The PDK used here is ASAP7 with modified .lib files: the timing, capacitance and power values were changed, while the .lef, .gds and wire RC files are unchanged. All results below are for the modified .lib, and differ from what the original PDK gives.

### config.mk
export PLATFORM = asap7
export DESIGN_NAME = vr_256_to_reg
export DESIGN_NICKNAME = d
export VERILOG_FILES = /design/src/rtl/vr_256_to_reg.sv
export SDC_FILE = /design/constraint.sdc
export NUM_CORES = 1
export LEC_CHECK = 0
export BUFFER_PORTS_ARGS = -buffer_cell BUFx4_ASAP7_75t_R
export CAP_MARGIN = 40
export CORE_MARGIN = 1
export CORE_UTILIZATION = 55
export CORNER = WC
export CTS_CLUSTER_DIAMETER = 15
export DETAILED_ROUTE_END_ITERATION = 6
export GPL_ROUTABILITY_DRIVEN = 0
export PLACE_DENSITY = 0.89
export SLEW_MARGIN = 5
export SYNTH_ARGS = -nofsm -noshare
export SYNTH_HDL_FRONTEND = slang
export SYNTH_SLANG_ARGS = --single-unit
export WC_NLDM_LIB_FILES = /design/modified/asap7sc7p5t_AO_RVT_SS_nldm_211120.lib /design/modified/asap7sc7p5t_INVBUF_RVT_SS_nldm_220122.lib /design/modified/asap7sc7p5t_OA_RVT_SS_nldm_211120.lib /design/modified/asap7sc7p5t_SIMPLE_RVT_SS_nldm_211120.lib /design/modified/asap7sc7p5t_SEQ_RVT_SS_nldm_220123.lib
### constraint.sdc
# times in ps, capacitances in fF
create_clock -name hclk -period 1625 [get_ports hclk]
set_input_delay 325 -clock hclk [delete_from_list [all_inputs] [get_ports hclk]]
set_output_delay 325 -clock hclk [all_outputs]
set_load 1 [all_outputs]
### src/rtl/vr_256_to_reg.sv
// Single-entry buffer from a 256-bit valid/ready hash stream to a 32-bit register read interface.
// Optional feature macro: VR_TO_REG_IRQ_EN (adds irq output and IRQ_MASK control bit).
module vr_256_to_reg #(
  parameter int ADDRWIDTH = 12,
  parameter bit AUTO_POP  = 1'b1
) (
  input  logic                 hclk,
  input  logic                 hresetn,
  input  logic [255:0]         data_in,
  input  logic [5:0]           data_in_id,
  input  logic                 data_in_last,
  input  logic                 data_in_valid,
  output logic                 data_in_ready,
  input  logic [ADDRWIDTH-1:0] addr,
  input  logic                 read_en,
  input  logic                 write_en,
  input  logic [3:0]           byte_strobe,
  input  logic [31:0]          wdata,
`ifdef VR_TO_REG_IRQ_EN
  output logic                 irq,
`endif
  output logic [31:0]          rdata
);

  localparam logic [3:0] REG_WORD7  = 4'd7;
  localparam logic [3:0] REG_STATUS = 4'd8;
  localparam logic [3:0] REG_CTRL   = 4'd9;

  logic         full_q, full_d;
  logic [255:0] data_q, data_d;
  logic [5:0]   id_q, id_d;
  logic         last_q, last_d;
  logic [15:0]  count_q, count_d;
  logic         underflow_q, underflow_d;
  logic         ready_q, ready_d;
  logic         mask_q, mask_d;

  logic         addr_hit;
  logic [3:0]   reg_idx;
  logic         ctrl_wr;
  logic         pop;
  logic         capture;
  logic [31:0]  status;

  always_comb begin
    addr_hit = (addr[ADDRWIDTH-1:6] == '0);
    reg_idx  = addr[5:2];
    ctrl_wr  = write_en & addr_hit & (reg_idx == REG_CTRL) & byte_strobe[0];
    capture  = data_in_valid & data_in_ready;
    pop      = (ctrl_wr & wdata[0])
             | (AUTO_POP & read_en & addr_hit & (reg_idx == REG_WORD7) & full_q);
  end

  always_comb begin
    full_d      = full_q;
    data_d      = data_q;
    id_d        = id_q;
    last_d      = last_q;
    count_d     = count_q;
    underflow_d = underflow_q;
    mask_d      = mask_q;

    if (capture) begin
      full_d = 1'b1;
      data_d = data_in;
      id_d   = data_in_id;
      last_d = data_in_last;
    end

    if (ctrl_wr & wdata[1]) count_d = capture ? 16'd1 : 16'd0;
    else if (capture)       count_d = count_q + 16'd1;

    // Clear first so an underflowing pop in the same write wins over CLR_ERR.
    if (ctrl_wr & wdata[2]) underflow_d = 1'b0;
    if (pop) begin
      if (full_q) full_d = 1'b0;
      else        underflow_d = 1'b1;
    end

`ifdef VR_TO_REG_IRQ_EN
    if (ctrl_wr) mask_d = wdata[3];
`else
    mask_d = 1'b0;
`endif

    ready_d = ~full_d;
  end

  always_ff @(posedge hclk) begin
    if (!hresetn) begin
      full_q      <= 1'b0;
      data_q      <= '0;
      id_q        <= '0;
      last_q      <= 1'b0;
      count_q     <= '0;
      underflow_q <= 1'b0;
      mask_q      <= 1'b0;
      ready_q     <= 1'b1;
    end else begin
      full_q      <= full_d;
      data_q      <= data_d;
      id_q        <= id_d;
      last_q      <= last_d;
      count_q     <= count_d;
      underflow_q <= underflow_d;
      mask_q      <= mask_d;
      ready_q     <= ready_d;
    end
  end

  // ready_q already reflects the empty post-reset buffer; hresetn only masks it while reset is held.
  assign data_in_ready = ready_q & hresetn;

`ifdef VR_TO_REG_IRQ_EN
  logic irq_q, irq_d;

  always_comb irq_d = full_d & ~mask_d;

  always_ff @(posedge hclk) begin
    if (!hresetn) irq_q <= 1'b0;
    else          irq_q <= irq_d;
  end

  assign irq = irq_q;
`endif

  always_comb begin
    status = {count_q, 2'b00, id_q, 4'b0000, mask_q, underflow_q, last_q, full_q};
    rdata  = 32'd0;
    if (read_en && addr_hit) begin
      if (reg_idx <= REG_WORD7)        rdata = data_q[{reg_idx[2:0], 5'd0} +: 32];
      else if (reg_idx == REG_STATUS)  rdata = status;
    end
  end

  logic unused_bits;
  assign unused_bits = ^{addr[1:0], byte_strobe[3:1], wdata[31:4]};

endmodule

### asap7_excerpts/config.mk
# Some lines of asap7/config.mk
# The design's config.mk overrides what is set with ?=.
export DONT_USE_CELLS          = *x1p*_ASAP7* *xp*_ASAP7*
export DONT_USE_CELLS          += SDF* ICG*
export IO_PLACER_H             ?= M4
export IO_PLACER_V             ?= M5
export MIN_ROUTING_LAYER       ?= M2
export MIN_CLK_ROUTING_LAYER   ?= M4
export MAX_ROUTING_LAYER       ?= M7
### asap7_excerpts/tech.lef
# Some lines of asap7/lef/asap7_tech_1x_201209.lef
LAYER M1
  TYPE ROUTING ;
  DIRECTION VERTICAL ;
  PITCH 0.036 ;
  WIDTH 0.018 ;
END M1
LAYER M2
  TYPE ROUTING ;
  DIRECTION HORIZONTAL ;
  WIDTH 0.018 ;
  PITCH 0.045 0.036 ;
END M2
LAYER M3
  TYPE ROUTING ;
  DIRECTION VERTICAL ;
  PITCH 0.036 ;
  WIDTH 0.018 ;
END M3
LAYER M4
  TYPE ROUTING ;
  DIRECTION HORIZONTAL ;
  PITCH 0.048 ;
  WIDTH 0.024 ;
END M4
LAYER M5
  TYPE ROUTING ;
  DIRECTION VERTICAL ;
  PITCH 0.048 ;
  WIDTH 0.024 ;
END M5
LAYER M6
  TYPE ROUTING ;
  DIRECTION HORIZONTAL ;
  PITCH 0.064 ;
  WIDTH 0.032 ;
END M6
LAYER M7
  TYPE ROUTING ;
  DIRECTION VERTICAL ;
  PITCH 0.064 ;
  WIDTH 0.032 ;
  TYPE ROUTING ;
  DIRECTION VERTICAL ;
END M7
# Some lines of asap7/lef/asap7sc7p5t_28_R_1x_220121a.lef
SITE asap7sc7p5t
  CLASS CORE ;
  SIZE 0.054 BY 0.270 ;
END asap7sc7p5t
### asap7_excerpts/setRC.tcl
# Some lines of asap7/setRC.tcl
# kohm/um and fF/um, for estimates until the routed wires are extracted.
set_layer_rc -layer M2 -resistance 4.62311E-02 -capacitance 1.84542E-01
set_layer_rc -layer M3 -resistance 3.63251E-02 -capacitance 1.53955E-01
set_layer_rc -layer M4 -resistance 2.03083E-02 -capacitance 1.89434E-01
set_layer_rc -layer M5 -resistance 1.93005E-02 -capacitance 1.71593E-01
set_layer_rc -layer M6 -resistance 1.18619E-02 -capacitance 1.76146E-01
set_layer_rc -layer M7 -resistance 1.25311E-02 -capacitance 1.47030E-01
set_wire_rc -signal -resistance 3.23151E-02 -capacitance 1.73323E-01
set_wire_rc -clock -resistance 5.13971E-02 -capacitance 1.44549E-01
### asap7_excerpts/modified/cells.lib
/* Modified .lib (not the original ASAP7 values) */
/* Excerpt of the modified library that the flow read. It holds, for a selection of cell families,
   the type with the most instances after synthesis of run 1. Some cells of the worst setup path
   after layout of run 1 are included. Some of that path's arcs have their delay table, with only
   the index points near the path's slews and loads. Of an arc's conditions, only those that set its
   delay on the path are kept. The other tables are samples, cut to their first index points. Units
   and nominal conditions, the same in each file, are given once. Everything else is left out. */
/* /design/modified/asap7sc7p5t_AO_RVT_SS_nldm_211120.lib (modified) */
library (asap7sc7p5t_AO_RVT_SS_nldm_211120) {
  delay_model : table_lookup;
  capacitive_load_unit (1,ff);
  leakage_power_unit : "1pW";
  time_unit : "1ps";
  voltage_unit : "1V";
  nom_voltage : 0.63;
  lu_table_template (delay_template_7x7_x1) {
    variable_1 : input_net_transition;
    variable_2 : total_output_net_capacitance;
  }
  power_lut_template (power_template_7x7_x1) {
    variable_1 : input_transition_time;
    variable_2 : total_output_net_capacitance;
  }
  cell (AO21x1_ASAP7_75t_R) {
    area : 0.08748;
    leakage_power () {
      value : 1212.63;
    }
    pin (Y) {
      direction : output;
      function : "(A1 * A2) + (B)";
      max_capacitance : 46.08;
      internal_power () {
        related_pin : "B";
        when : "(!A1 * !A2)";
        rise_power (power_template_7x7_x1) {
          index_1 ("5, 10");
          index_2 ("0.72, 1.44, 2.88");
          values ( \
            "0.134585, 0.139, 0.142374", \
            "0.130686, 0.135272, 0.138965" \
          );
        }
      }
    }
    pin (A1) {
      direction : input;
      capacitance : 0.514506;
    }
    pin (A2) {
      direction : input;
      capacitance : 0.528252;
    }
    pin (B) {
      direction : input;
      capacitance : 0.529141;
    }
  }
  cell (AO22x2_ASAP7_75t_R) {
    area : 0.1458;
    pin (Y) {
      direction : output;
      function : "(A1 * A2) + (B1 * B2)";
      max_capacitance : 92.16;
      timing () {
        related_pin : "B1";
        timing_sense : positive_unate;
        timing_type : combinational;
        when : "(!A1 * A2 * B2)";
        cell_fall (delay_template_7x7_x1) {
          index_1 ("20, 40");
          index_2 ("1.44, 2.88");
          values ( \
            "80.2386, 90.2465", \
            "92.0862, 102.085" \
          );
        }
      }
    }
    pin (A1) {
      direction : input;
      capacitance : 0.470834;
    }
    pin (A2) {
      direction : input;
      capacitance : 0.516788;
    }
    pin (B1) {
      direction : input;
      capacitance : 0.504317;
    }
    pin (B2) {
      direction : input;
      capacitance : 0.543511;
    }
  }
}
/* /design/modified/asap7sc7p5t_INVBUF_RVT_SS_nldm_220122.lib (modified) */
library (asap7sc7p5t_INVBUF_RVT_SS_nldm_211120) {
  lu_table_template (delay_template_7x7_x1) {
    variable_1 : input_net_transition;
    variable_2 : total_output_net_capacitance;
  }
  cell (BUFx2_ASAP7_75t_R) {
    area : 0.0729;
    leakage_power () {
      value : 848.655;
    }
    pin (Y) {
      direction : output;
      function : "A";
      max_capacitance : 92.16;
    }
    pin (A) {
      direction : input;
      capacitance : 0.612865;
    }
  }
  cell (BUFx4_ASAP7_75t_R) {
    area : 0.10206;
    pin (Y) {
      direction : output;
      function : "A";
      max_capacitance : 184.32;
      timing () {
        related_pin : "A";
        timing_sense : positive_unate;
        timing_type : combinational;
        cell_fall (delay_template_7x7_x1) {
          index_1 ("20, 40");
          index_2 ("2.88, 5.76");
          values ( \
            "44.4, 49.9042", \
            "51.792, 57.2379" \
          );
        }
      }
    }
    pin (A) {
      direction : input;
      capacitance : 0.618776;
    }
  }
  cell (BUFx8_ASAP7_75t_R) {
    area : 0.17496;
    pin (Y) {
      direction : output;
      function : "A";
      max_capacitance : 368.64;
      timing () {
        related_pin : "A";
        timing_sense : positive_unate;
        timing_type : combinational;
        cell_fall (delay_template_7x7_x1) {
          index_1 ("5, 10");
          index_2 ("23.04, 46.08, 92.16");
          values ( \
            "51.3338, 66.603, 95.1541", \
            "53.0148, 68.2885, 96.8248" \
          );
        }
      }
    }
    pin (A) {
      direction : input;
      capacitance : 0.962919;
    }
  }
  cell (INVx1_ASAP7_75t_R) {
    area : 0.04374;
    leakage_power () {
      value : 424.295;
    }
    pin (Y) {
      direction : output;
      function : "!A";
      max_capacitance : 46.08;
    }
    pin (A) {
      direction : input;
      capacitance : 0.839211;
    }
  }
  cell (INVx4_ASAP7_75t_R) {
    area : 0.08748;
    pin (Y) {
      direction : output;
      function : "!A";
      max_capacitance : 184.32;
      timing () {
        related_pin : "A";
        timing_sense : negative_unate;
        timing_type : combinational;
        cell_rise (delay_template_7x7_x1) {
          index_1 ("80, 160, 320");
          index_2 ("11.52, 23.04, 46.08");
          values ( \
            "73.3552, 104.473, 159.406", \
            "98.6425, 142.309, 205.16", \
            "131.811, 191.611, 278.904" \
          );
        }
      }
    }
    pin (A) {
      direction : input;
      capacitance : 3.14786;
    }
  }
}
/* /design/modified/asap7sc7p5t_OA_RVT_SS_nldm_211120.lib (modified) */
library (asap7sc7p5t_OA_RVT_SS_nldm_211120) {
  lu_table_template (delay_template_7x7_x1) {
    variable_1 : input_net_transition;
    variable_2 : total_output_net_capacitance;
  }
  cell (OA211x2_ASAP7_75t_R) {
    area : 0.11664;
    leakage_power () {
      value : 1548.86;
    }
    pin (Y) {
      direction : output;
      function : "(A1 * B * C) + (A2 * B * C)";
      max_capacitance : 92.16;
      timing () {
        related_pin : "C";
        timing_sense : positive_unate;
        timing_type : combinational;
        when : "(A1 * A2 * B)";
        cell_fall (delay_template_7x7_x1) {
          index_1 ("40, 80, 160");
          index_2 ("1.44, 2.88");
          values ( \
            "74.4465, 81.3289", \
            "91.0093, 97.805", \
            "120.085, 127.417" \
          );
        }
      }
    }
    pin (A1) {
      direction : input;
      capacitance : 0.63805;
    }
    pin (A2) {
      direction : input;
      capacitance : 0.678778;
    }
    pin (B) {
      direction : input;
      capacitance : 0.514568;
    }
    pin (C) {
      direction : input;
      capacitance : 0.52897;
    }
  }
}
/* /design/modified/asap7sc7p5t_SIMPLE_RVT_SS_nldm_211120.lib (modified) */
library (asap7sc7p5t_SIMPLE_RVT_SS_nldm_211120) {
  lu_table_template (delay_template_7x7_x1) {
    variable_1 : input_net_transition;
    variable_2 : total_output_net_capacitance;
  }
  power_lut_template (power_template_7x7_x1) {
    variable_1 : input_transition_time;
    variable_2 : total_output_net_capacitance;
  }
  cell (AND3x1_ASAP7_75t_R) {
    area : 0.08748;
    leakage_power () {
      value : 1357.02;
    }
    pin (Y) {
      direction : output;
      function : "(A * B * C)";
      max_capacitance : 46.08;
      timing () {
        related_pin : "A";
        timing_sense : positive_unate;
        timing_type : combinational;
        cell_rise (delay_template_7x7_x1) {
          index_1 ("5, 10");
          index_2 ("0.72, 1.44, 2.88");
          values ( \
            "60.1952, 71.1456, 90.1429", \
            "62.4674, 73.3532, 92.4048" \
          );
        }
      }
      internal_power () {
        related_pin : "C";
        rise_power (power_template_7x7_x1) {
          index_1 ("5, 10, 20");
          index_2 ("0.72, 1.44");
          values ( \
            "0.163157, 0.16922", \
            "0.159264, 0.165192", \
            "0.15384, 0.159393" \
          );
        }
      }
    }
    pin (A) {
      direction : input;
      capacitance : 0.812029;
    }
    pin (B) {
      direction : input;
      capacitance : 0.756477;
    }
    pin (C) {
      direction : input;
      capacitance : 0.755308;
    }
  }
  cell (NAND2x1_ASAP7_75t_R) {
    area : 0.08748;
    leakage_power () {
      value : 438.557;
    }
    pin (Y) {
      direction : output;
      function : "(!A) + (!B)";
      max_capacitance : 46.08;
      timing () {
        related_pin : "B";
        timing_sense : negative_unate;
        timing_type : combinational;
        cell_fall (delay_template_7x7_x1) {
          index_1 ("80, 160, 320");
          index_2 ("0.72, 1.44");
          values ( \
            "38.1225, 49.8024", \
            "47.9502, 64.2737", \
            "58.5585, 80.8129" \
          );
        }
      }
    }
    pin (A) {
      direction : input;
      capacitance : 1.38735;
    }
    pin (B) {
      direction : input;
      capacitance : 1.38667;
    }
  }
  cell (NOR2x1_ASAP7_75t_R) {
    area : 0.08748;
    leakage_power () {
      value : 568.063;
    }
    pin (Y) {
      direction : output;
      function : "(!A * !B)";
      max_capacitance : 46.08;
      timing () {
        related_pin : "A";
        timing_sense : negative_unate;
        timing_type : combinational;
        cell_rise (delay_template_7x7_x1) {
          index_1 ("5, 10, 20");
          index_2 ("0.72, 1.44, 2.88");
          values ( \
            "25.3794, 33.8425, 50.5842", \
            "28.3498, 36.8757, 53.6862", \
            "33.492, 42.0817, 58.9944" \
          );
        }
      }
    }
    pin (A) {
      direction : input;
      capacitance : 0.940205;
    }
    pin (B) {
      direction : input;
      capacitance : 0.955654;
    }
  }
  cell (OR4x1_ASAP7_75t_R) {
    area : 0.10206;
    leakage_power () {
      value : 464.828;
    }
    pin (Y) {
      direction : output;
      function : "(A) + (B) + (C) + (D)";
      max_capacitance : 46.08;
      timing () {
        related_pin : "B";
        timing_sense : positive_unate;
        timing_type : combinational;
        cell_fall (delay_template_7x7_x1) {
          index_1 ("20, 40");
          index_2 ("0.72, 1.44");
          values ( \
            "60.1833, 66.9502", \
            "64.4635, 71.2175" \
          );
        }
      }
    }
    pin (A) {
      direction : input;
      capacitance : 0.598307;
    }
    pin (B) {
      direction : input;
      capacitance : 0.55067;
    }
    pin (C) {
      direction : input;
      capacitance : 0.546321;
    }
    pin (D) {
      direction : input;
      capacitance : 0.566942;
    }
  }
  cell (XNOR2x2_ASAP7_75t_R) {
    area : 0.16038;
    leakage_power () {
      value : 2722.37;
    }
    pin (Y) {
      direction : output;
      function : "(A * B) + (!A * !B)";
      max_capacitance : 92.16;
      timing () {
        related_pin : "A";
        timing_sense : positive_unate;
        timing_type : combinational;
        when : "B";
        cell_rise (delay_template_7x7_x1) {
          index_1 ("5, 10, 20");
          index_2 ("1.44, 2.88, 5.76");
          values ( \
            "47.0498, 55.7329, 70.7357", \
            "49.0024, 57.6885, 72.6928", \
            "52.8508, 61.521, 76.53" \
          );
        }
      }
    }
    pin (A) {
      direction : input;
      capacitance : 1.18187;
    }
    pin (B) {
      direction : input;
      capacitance : 1.12502;
    }
  }
}
/* /design/modified/asap7sc7p5t_SEQ_RVT_SS_nldm_220123.lib (modified) */
library (asap7sc7p5t_SEQ_RVT_SS_nldm_220123) {
  lu_table_template (delay_template_7x7) {
    variable_1 : input_net_transition;
    variable_2 : total_output_net_capacitance;
  }
  power_lut_template (passive_power_template_7x1) {
    variable_1 : input_transition_time;
  }
  cell (DFFHQNx1_ASAP7_75t_R) {
    area : 0.2916;
    leakage_power () {
      value : 1448.19;
    }
    pin (QN) {
      direction : output;
      function : "IQN";
      max_capacitance : 46.08;
      timing () {
        related_pin : "CLK";
        timing_sense : non_unate;
        timing_type : rising_edge;
        cell_rise (delay_template_7x7) {
          index_1 ("5, 10");
          index_2 ("0.72, 1.44, 2.88");
          values ( \
            "102.651, 114.037, 132.68", \
            "105.344, 116.721, 135.373" \
          );
        }
      }
    }
    pin (CLK) {
      direction : input;
      capacitance : 0.576163;
      internal_power () {
        when : "(!D * !QN)";
        fall_power (passive_power_template_7x1) {
          index_1 ("5, 10");
          values ( \
            "0.546075, 0.543531" \
          );
        }
      }
    }
    pin (D) {
      direction : input;
      capacitance : 0.676897;
    }
    ff (IQN,IQNN) {
      clocked_on : "CLK";
      next_state : "!D";
    }
  }
}
The following results are with the modified .lib, not the original.
Cells and area after synthesis of run 1, for the excerpt's cell types
cells by type
  cell type         count  area (sq um)
  INVx1             290    12.685
  AND3x1            285    24.932
  DFFHQNx1          282    82.231
  AO21x1            266    23.270
  BUFx2             134    9.769
  NAND2x1           132    11.547
  OA211x2           128    14.930
  OR4x1             30     3.062
  AO22x2            20     2.916
  XNOR2x2           6      0.962
  NOR2x1            2      0.175
  other types (17)  65     6.707
  total             1640   193.185

Slew, load and delay along the final worst setup path of run 1
Extracted parasitics: loads include the wires, and delays are computed at the effective capacitance, not at the whole load.

launch
  kind = input port to output port
  arrival at the input port = 325.0 ps

arc by arc
  cell type  arc      transitions   input wire delay (ps)  slew at the input (ps)  load (fF)  arc delay (ps)  output arrival (ps)
  BUFx8      A -> Y   fall -> fall  0.1                    0.2                     81.40      56.2            381.3
  INVx4      A -> Y   fall -> rise  9.2                    138.3                   22.66      127.7           518.3
  BUFx24     A -> Y   rise -> rise  6.4                    175.1                   86.81      82.2            606.9
  NAND2x1    B -> Y   rise -> fall  81.3                   262.6                   0.65       52.7            740.9
  OA211x2    C -> Y   fall -> fall  0.1                    83.3                    1.19       91.0            831.9
  OR4x1      B -> Y   fall -> fall  0.2                    32.3                    1.35       68.7            900.7
  AO22x2     B1 -> Y  fall -> fall  0.2                    31.1                    0.71       81.8            982.7
  BUFx4      A -> Y   fall -> fall  0.1                    35.8                    1.23       47.1            1029.9

end of the path
  arrival time = 1030.0 ps
  required time = 1300.0 ps
  slack = 270.0 ps

The following results are with the modified .lib, not the original.
==> flow_summary_export.csv, run 1 <==
group,metric,value,unit
global_routing,grt_max_degree,160,
clock_network,numCtsBuffers,34,
global_routing,grtUsagem4,0.0536,
clock_network,path_clk_slew,26,ps
yosys,avgSynthCellArea,0.118,µm²
yosys,synth_compound_area_frac,0.222,
place,hpwl,3390,µm
route,drt_iter0_drc,534,
timing,relSlewSlack,0.0579,
global_routing,grt_overflow_total,0,
clock_network,cts_sinks,282,
clock_network,post_cts.repair.setup_buffers,0,
yosys,yosys.area_share.simple,0.229,
route,postRouteAntennaNets,0,
flow_run,maxCapViolCount,0,
critical_path,cp-end-kind,"output pin",
yosys,synth_top_area_frac,0.426,
die,dieArea,430,µm²
timing,tightest_slew,301,ps
global_routing,track_usage,0.133,
cells_and_area,num-nets-final,2193,
route,detail_route.wl_per_cell,2.41,µm
die,die_x,20.7,µm
route,wl,4910,µm
timing,fin_tns_setup,0,ps
timing,fin_skew,12.0,ps
yosys,yosysMostFrequentCell,"INVx1",
timing,setup_viol,0,
critical_path,crit_path_max_fanout,75,
yosys,synth_comb_area_leader,"simple AND/OR/NAND/NOR gates",
yosys,synth_cell_type_count,28,
clock_network,root_buffer,"BUFx4",
critical_path,slowest_delay,128,ps
yosys,synth-async-reset-ratio,0,
critical_path,cp.arrival,1030,ps
yosys,yosysWarningCount,1,
yosys,synthTopCellsByCount,"INVx1 (290), AND3x1 (285), DFFHQNx1 (282)",
route,drt_pass1_iterations,4,
yosys,netlist_instances,1640,
global_routing,grt_pass1_wl,7360,µm
clock_network,tritoncts,"done",
critical_path,path_cells,"BUFx8 -> INVx4 -> BUFx24 -> NAND2x1 -> OA211x2 -> OR4x1 -> AO22x2 -> BUFx4",
place,dpl.cell_count,1975,
critical_path,cp_slowest_cell,"INVx4",
die,fp-row-count,69,
power,design_power_total,0.000520,W
yosys,ys.flop_type,"DFFHQNx1",
yosys,seq_area_frac_synth,0.426,
place,placed_area,222,µm²
cells_and_area,syn_to_final_growth,19.6,%
global_routing,grt_pass1_vias,14067,
yosys,synth_fp_nets,1956,
route,vias,15491,
cells_and_area,antenna_cells,0,
power,vdd_drop_max,0.793,mV
cells_and_area,instances_no_fill,2035,
power,power_leakage,1750,nW
route,vias_per_cell,7.61,
global_routing,grt.m3_usage,0.228,
min_path,hold_path.class,"reg2reg",
die,start_util,0.555,
die,io_pins,349,
yosys,ys_ff_latch,282,
place,io_buffer_count,314,
yosys,synth_area,193,µm²
cells_and_area,utilization,0.664,
cells_and_area,drive_above_1_share,0.302,
timing,report.final.slew_viol_count,0,
timing,hold_viol,0,
timing,fmax,0.738,GHz
critical_path,path_class,"in2out",
clock_network,htreeDepth,2,
power,powerDensity,2250,mW/mm²
die,core,348,µm²
global_routing,m2_usage,0.333,
global_routing,busiest_layer,"M2",
clock_network,clock_path_buffers,3,
critical_path,cp.required,1300,ps
timing,fin_crit_sh,0.834,
critical_path,critPathLaunchType,"input port",
route,drc,0,
clock_network,hold_buffers,0,
yosys,synth_area_leaders,"DFFHQNx1 (43%), AND3x1 (13%), AO21x1 (12%)",
clock_network,cts_resized,0,
yosys,synthAdderAreaFrac,0,
timing,period_minus_slack,1355,ps
die,die_y,20.7,µm
yosys,synthXorXnorAreaFrac,0.00498,
timing,rsz0062_at_grt,"false",
clock_network,insertion_delay,141,ps
cells_and_area,final_area,231,µm²
yosys,yosys.area.top_type,"DFFHQNx1",
outcome,outcome,"completed",
-- where the power goes --
part	switching (W)	internal [W]	total [W]
combinational	0.0000352	0.0000641	0.000101
clock	0.0000670	0.000128	0.000195
sequential	0.00000815	0.000216	0.000225
-- through the flow --
step	hold slack [ps]	setup slack (ps)
6_report	172	270
5_1_grt	182	265
4_1_cts	173	296
3_5_place_dp	173	300
3_3_place_gp	173	299
2_1_floorplan	166	535
-- final timing paths --
kind	cells after the start	endpoint	start	slack, ps
min	2	underflow_q	underflow_q	172
min reg2reg	2	underflow_q	underflow_q	172
max reg2reg	5	data_q[103]	ready_q	845
max	8	rdata[12]	addr[3]	270
-- worst max-delay path: cells and delay by family --
kind                   cells  cell delay, ps
AND/OR/NAND/NOR            2             121
AO/OA/AOI/OAI              2             173
buffers and inverters      4             313
-- layout make-up --
class	count	area [µm²]
repair buffers	338	36.2
flip-flops and latches	282	82.2
clock buffers	54	7.65
multi-input cells	931	88.1
clock inverters	2	0.117
well taps	138	4.02
inverters	290	12.7
fillers	1785	117
-- state kept, by name (all words and copies together), names as in the netlist --
register,count
count_q,16
id_q,6
full_q,1
last_q,1
underflow_q,1
data_q,256
ready_q,1
-- cell usage in the layout (no fill, tap or decap), types with 20 or more instances in the layout --
cell | synthesis | final
BUFx4 | 0 | 317
INVx1 | 290 | 289
AND3x1 | 285 | 284
DFFHQNx1 | 282 | 282
AO21x1 | 266 | 266
NAND2x1 | 132 | 132
OA211x2 | 128 | 128
BUFx8 | 0 | 33
OR4x1 | 30 | 30
BUFx2 | 134 | 22
OR3x1 | 21 | 21
AO22x2 | 20 | 20
-- logic make-up after synthesis --
logic type / after synthesis
simple gates: 495
compound gates: 430
buf+inv: 427
flops: 282
xor+xnor: 6
-- metal layers --
metal | wire length, µm | share of wire
M5 | 265 | 0.054
M4 | 742 | 0.15
M3 | 2080 | 0.42
M7 | 0 | 0
M6 | 0 | 0
M2 | 1820 | 0.37
(Power assumes the default switching activity.)
==> run 2, diff against run 1 <==
Settings changed: ABC_AREA set to 1.
Clock period 1625 ps to 1275 ps, I/O delays scaled along.
The following results are with the modified .lib, not the original.
==> run 2 against run 1 <==
  * Cell count decreased by 13%
  * Combinational power increased by 24%
  * Die area unchanged
  * Cell area decreased by 0.65%
  * Critical endpoint is now rdata[23]
  * Synthesized area unchanged
  * Largest cell class unchanged
  * Sequential power increased by 28%
  * Global-route usage decreased by 0.34 points
  * Total power increased by 27%
  * First-iteration DRC count decreased by 23%
==> flow_summary_export.csv, run 2 <==
group,metric,value,unit
cells_and_area,regArea,82.2,µm²
cells_and_area,nFillCells,1704,
cells_and_area,final_common_cell,"BUFx4",
power,vdd_drop_max,1.02,mV
yosys,synth_fp_nets,1688,
cells_and_area,syn_to_final_growth,18.9,%
timing,report.final.slew_viol_count,0,
critical_path,path_cells,"BUFx4 -> INVx6 -> OR2x2 -> BUFx10 -> OAI22x1 -> OA21x2 -> OA31x2 -> BUFx4",
clock_network,hold_buffers,0,
route,vias,14236,
route,drt_pass1_iterations,4,
cells_and_area,drive_above_1_share,0.483,
yosys,ys.flop_type,"DFFHQNx1",
critical_path,crit_path_max_fanout,34,
die,dieArea,430,µm²
route,postRouteAntennaNets,0,
yosys,ys_ff_latch,282,
place,place_ws,135,ps
route,detail_route.wl_per_cell,2.64,µm
cells_and_area,final_cell_mix,"BUFx4 (318), DFFHQNx1 (282), OA211x2 (271), NAND2x1 (266), AO21x1 (72)",
cells_and_area,num-nets-final,1928,
yosys,seq_area_frac_synth,0.426,
global_routing,grt_pass1_vias,13472,
yosys,yosys.area.top_type,"DFFHQNx1",
timing,tightest_slew,273,ps
cells_and_area,instances_no_fill,1769,
clock_network,numCtsBuffers,35,
yosys,netlist_instances,1372,
timing,relSlewSlack,0.146,
outcome,outcome,"completed",
clock_network,clock_path_buffers,3,
flow_run,maxCapViolCount,0,
yosys,synth_top_area_frac,0.426,
power,swShare,0.216,
clock_network,htreeDepth,2,
clock_network,path_clk_slew,24,ps
cells_and_area,largest_register_ffs,256,
global_routing,track_usage,0.130,
cells_and_area,reg_top3,"data_q: 256 flops, count_q: 16 flops, id_q: 6 flops",
power,p_seq_frac,0.438,
timing,period_minus_slack,1163,ps
power,power_leakage,1560,nW
cells_and_area,final_area,230,µm²
place,dpl.cell_count,1713,
route,drc,0,
critical_path,critPathLaunchType,"input port",
global_routing,grtUsagem4,0.0500,
global_routing,grt_pass1_wl,7180,µm
clock_network,cts_sinks,282,
die,die_x,20.7,µm
power,power.share.clock,0.372,
die,start_util,0.555,
power,power_switching,0.000143,W
route,vias_per_cell,8.05,
timing,hold_viol,0,
clock_network,root_buffer,"BUFx4",
yosys,yosysWarningCount,1,
power,powerDensity,2880,mW/mm²
place,hpwl,3300,µm
die,die_y,20.7,µm
timing,rsz0062_at_grt,"false",
place,io_buffer_count,314,
yosys,synth_cell_type_count,31,
global_routing,grt_overflow_total,0,
critical_path,cp.required,1020,ps
min_path,hold_path.class,"reg2reg",
global_routing,grt_max_degree,119,
critical_path,crit_top_cell,"BUFx4",
yosys,synth-async-reset-ratio,0,
global_routing,busiest_layer,"M2",
critical_path,cp.arrival,908,ps
global_routing,grt.m3_usage,0.259,
yosys,synth_area,193,µm²
critical_path,path_class,"in2out",
die,fp-row-count,69,
critical_path,cp_slowest_cell,"OR2x2",
route,drt_iter0_drc,413,
timing,fin_crit_sh,0.912,
timing,fin_skew,10.0,ps
die,io_pins,349,
clock_network,insertion_delay,139,ps
timing,fmax,0.860,GHz
critical_path,cp-end-kind,"output pin",
place,placed_area,222,µm²
timing,setup_viol,0,
power,combinationalPowerShare,0.190,
timing,fin_tns_setup,0,ps
yosys,synth_area_leaders,"DFFHQNx1 (43%), OA211x2 (16%), NAND2x1 (12%)",
power,internal_power,0.000516,W
clock_network,post_cts.repair.setup_buffers,0,
global_routing,m2_usage,0.283,
yosys,avgSynthCellArea,0.141,µm²
clock_network,tritoncts,"done",
route,wl,4680,µm
cells_and_area,multi_input_area,99.7,µm²
cells_and_area,antenna_cells,0,
critical_path,slowest_delay,159,ps
yosys,synthTopCellsByCount,"DFFHQNx1 (282), OA211x2 (271), NAND2x1 (266)",
die,core,348,µm²
clock_network,cts_resized,0,
cells_and_area,regMostFlops,"data_q",
timing,setup_ws,112,ps
yosys,yosysMostFrequentCell,"DFFHQNx1",
run 2: changes by cell type in the layout (fill, tap and decap cells not counted), sizes merged, moves of 25 or more:
| cell | previous run | this run |
|---|---|---|
| OA21 | 3 | 56 |
| AOI21 | 2 | 58 |
| AO21 | 268 | 72 |
| OA211 | 128 | 271 |
| INV | 292 | 26 |
| AO22 | 25 | 0 |
| NOR2 | 3 | 39 |
| OR4 | 30 | 4 |
| AND3 | 286 | 9 |
| OAI22 | 0 | 54 |
| NAND2 | 132 | 267 |
| OA31 | 0 | 25 |
run 2: through the flow:
step | hold WS (ps) | utilization | total power, W
3_3_place_gp | 166 | 0.638 | 0.000421
5_1_grt | 159 | 0.660 | 0.000673
6_report | 170 | 0.660 | 0.000660
3_5_place_dp | 168 | 0.638 | 0.000422
4_1_cts | 167 | 0.660 | 0.000660
2_1_floorplan | 160 | - | 0.000384
run 2: path summary, 6_finish.rpt:
check	cells past startpoint	start	slack (ps)	endpoint
worst max-delay path	8	addr[2]	112	rdata[23]
worst min-delay path	2	count_q[14]	170	count_q[14]
worst max register to register	5	ready_q	586	count_q[15]
worst min register to register	2	count_q[14]	170	count_q[14]
run 2: critical path: cells and delay by family:
| family | cells | cell delay [ps] |
|---|---|---|
| AO/OA/AOI/OAI | 3 | 141 |
| buffers and inverters | 4 | 299 |
| AND/OR/NAND/NOR | 1 | 159 |
run 2: layer usage:
layer | part of all wire | vias to the layer above | routed length (µm)
M7 | 0 | - | 0
M6 | 0 | 0 | 0
M5 | 0.052 | 0 | 243
M4 | 0.13 | 241 | 594
M3 | 0.48 | 1008 | 2260
M2 | 0.34 | 7567 | 1580
M1 | - | 5420 | -
run 2: cell type report:
type / count / share of cell area
inverters: 25 / 0.00571
multi-input cells: 931 / 0.434
clock buffers: 55 / 0.0333
clock inverters: 1 / 0.000254
well taps: 138 / 0.0175
repair buffers: 337 / 0.151
flip-flops and latches: 282 / 0.358
run 2: power by group through the flow:
stage               combinational, W  sequential [W]  clock, W
finish                      0.000125        0.000289  0.000245
global route                0.000129        0.000290  0.000254
CTS                         0.000125        0.000289  0.000246
detailed placement          0.000124        0.000298         0
global placement            0.000124        0.000297         0
floorplan                  0.0000874        0.000296         0
run 2: kinds of logic (layout without fill, tap and decap cells):
group / count (synthesis) / after routing / synth area share
AOI/OAI and AO/OA: 557 / 557 / 0.344
xor gates and xnor gates: 3 / 3 / 0.00249
buffers and inverters: 159 / 418 / 0.0585
DFF: 282 / 282 / 0.426
and+or+nand+nor: 371 / 371 / 0.170
==> run 3, diff against run 2 <==
--- a/config.mk
+++ b/config.mk
@@ -14,2 +14,3 @@
 export CTS_CLUSTER_DIAMETER = 15
+export CTS_CLUSTER_SIZE = 30
 export DETAILED_ROUTE_END_ITERATION = 6
==> constraint.sdc (replaced) <==
# times in ps, capacitances in fF
create_clock -name hclk -period 1275 [get_ports hclk]
set_input_delay 0 -clock hclk [delete_from_list [all_inputs] [get_ports hclk]]
set_output_delay 0 -clock hclk [all_outputs]
set_load 1 [all_outputs]
The following results are with the modified .lib, not the original.
==> run 3 against run 2 <==
  * The run now ends with negative hold slack, max-slew violations unresolved
  * Global-route usage rose by 1.4 points
  * First-iteration DRC count increased by 37%
  * Sequential cell count did not move
  * Largest power group unchanged
==> flow_summary_export.csv, run 3 (synthesis results as in run 2) <==
group,metric,value,unit
critical_path,cp_slowest_cell,"OR3x4",
power,power_switching,0.000151,W
cells_and_area,regMostFlops,"data_q",
power,power_leakage,1930,nW
cells_and_area,syn_to_final_growth,44.6,%
cells_and_area,final_cell_mix,"BUFx2 (767), BUFx4 (316), DFFHQNx1 (282), OA211x2 (271), NAND2x1 (266)",
place,hpwl,3340,µm
timing,hold_viol,266,
timing,relSlewSlack,-0.0210,
power,combinationalPowerShare,0.314,
clock_network,htreeDepth,1,
power,swShare,0.250,
die,start_util,0.555,
clock_network,post_cts.repair.setup_buffers,0,
route,detail_route.wl_per_cell,2.59,µm
critical_path,crit_path_max_fanout,121,
die,die_x,20.7,µm
timing,fin_crit_sh,0.666,
critical_path,path_class,"reg2reg",
clock_network,cts_resized,0,
global_routing,grt_pass1_wl,7980,µm
route,drt_pass1_iterations,4,
die,fp-row-count,69,
cells_and_area,largest_register_ffs,256,
outcome,outcome,"finished with violations",
die,dieArea,430,µm²
clock_network,cts_sinks,282,
timing,fmax,1.18,GHz
route,vias,18750,
clock_network,numCtsBuffers,13,
clock_network,path_clk_slew,59,ps
power,powerDensity,2160,mW/mm²
min_path,hold_path.class,"in2reg",
critical_path,path_cells,"OR3x4 -> BUFx5 -> BUFx10 -> NAND2x1 -> OA211x2 -> BUFx2",
cells_and_area,reg_top3,"data_q: 256 flops, count_q: 16 flops, id_q: 6 flops",
place,io_buffer_count,314,
die,core,348,µm²
cells_and_area,instances_no_fill,2482,
timing,setup_viol,0,
critical_path,slowest_delay,157,ps
route,postRouteAntennaNets,0,
power,vdd_drop_max,1.27,mV
global_routing,grt_pass1_vias,15210,
critical_path,cp.required,1387,ps
critical_path,critPathLaunchType,"flip-flop",
timing,holdWs,-88.0,ps
route,drt_iter0_drc,566,
power,p_seq_frac,0.478,
cells_and_area,antenna_cells,0,
global_routing,grt_overflow_total,0,
critical_path,cp.arrival,961,ps
route,wl_m4,738,µm
die,io_pins,349,
timing,report.final.slew_viol_count,24,
route,vias_per_cell,7.55,
timing,fin_skew,15.2,ps
global_routing,track_usage,0.144,
timing,period_minus_slack,849,ps
die,die_y,20.7,µm
clock_network,clock_path_buffers,3,
outcome,violations,"negative hold slack, max-slew violations",
flow_run,maxCapViolCount,0,
cells_and_area,final_common_cell,"BUFx2",
clock_network,hold_buffers,345,
global_routing,grt_max_degree,122,
power,internal_power,0.000451,W
clock_network,insertion_delay,142,ps
clock_network,tritoncts,"done",
cells_and_area,drive_above_1_share,0.640,
timing,fin_tns_setup,0,ps
cells_and_area,num-nets-final,2661,
place,dpl.cell_count,1708,
route,wl_m3,3420,µm
power,power.share.clock,0.208,
route,drc,0,
route,wl,6430,µm
timing,tightest_slew,327,ps
timing,rsz0062_at_grt,"false",
clock_network,root_buffer,"BUFx4",
route,wl_m2,1870,µm
critical_path,cp-end-kind,"flip-flop",
==> run 3: cell type report <==
class,count,area [µm²]
Inverter,25,1.31
Multi-Input combinational cell,931,99.7
Tap cell,138,4.02
Clock inverter,1,0.219
Timing Repair Buffer,1092,89.9
Fill cell,1275,68.6
Clock buffer,13,2.06
Sequential cell,282,82.2
==> run 3: per-layer routing <==
| layer | part of all wire | track usage |
|---|---|---|
| M7 | 0.00047 | 0 |
| M6 | 0 | 0 |
| M5 | 0.060 | 0.0401 |
| M4 | 0.11 | 0.0406 |
| M3 | 0.53 | 0.309 |
| M2 | 0.29 | 0.307 |
==> run 3: path summary, 6_finish.rpt <==
| path | to | startpoint | slack [ps] | cells after the start |
|---|---|---|---|---|
| min | data_q[74] | data_in[74] | -88 | 2 |
| min reg2reg | count_q[13] | count_q[13] | 177 | 2 |
| max reg2reg | data_q[13] | ready_q | 426 | 6 |
| max | data_q[13] | ready_q | 426 | 6 |
==> run 3: worst max-delay path, delay by kind of cell (launching register included) <==
kind            cells  cell delay, ps
simple gates        2             259
compound gates      1              70
buf+inv             3             259
flops               1             145
==> run 3: power groups by stage <==
stage / Combinational (W) / Clock, W / Sequential [W]
2_1_floorplan: 0.0000874 / 0 / 0.000296
3_3_place_gp: 0.000123 / 0 / 0.000297
3_5_place_dp: 0.000124 / 0 / 0.000298
4_1_cts: 0.000151 / 0.000123 / 0.000287
5_1_grt: 0.000193 / 0.000129 / 0.000289
6_report: 0.000189 / 0.000125 / 0.000288
==> run 3: metrics by stage <==
step | power (W) | hold slack (ps) | instance area [µm²] | setup WS, ps | util
after floorplan | 0.000384 | 23.7 | 193 | 707 | -
final | 0.000603 | -88.0 | 279 | 426 | 0.803
after global routing | 0.000610 | -96.4 | 279 | 428 | 0.803
after global placement | 0.000420 | 67.3 | 221 | 456 | 0.636
after detailed placement | 0.000421 | 67.5 | 221 | 441 | 0.636
after CTS | 0.000561 | -96.0 | 249 | 466 | 0.715
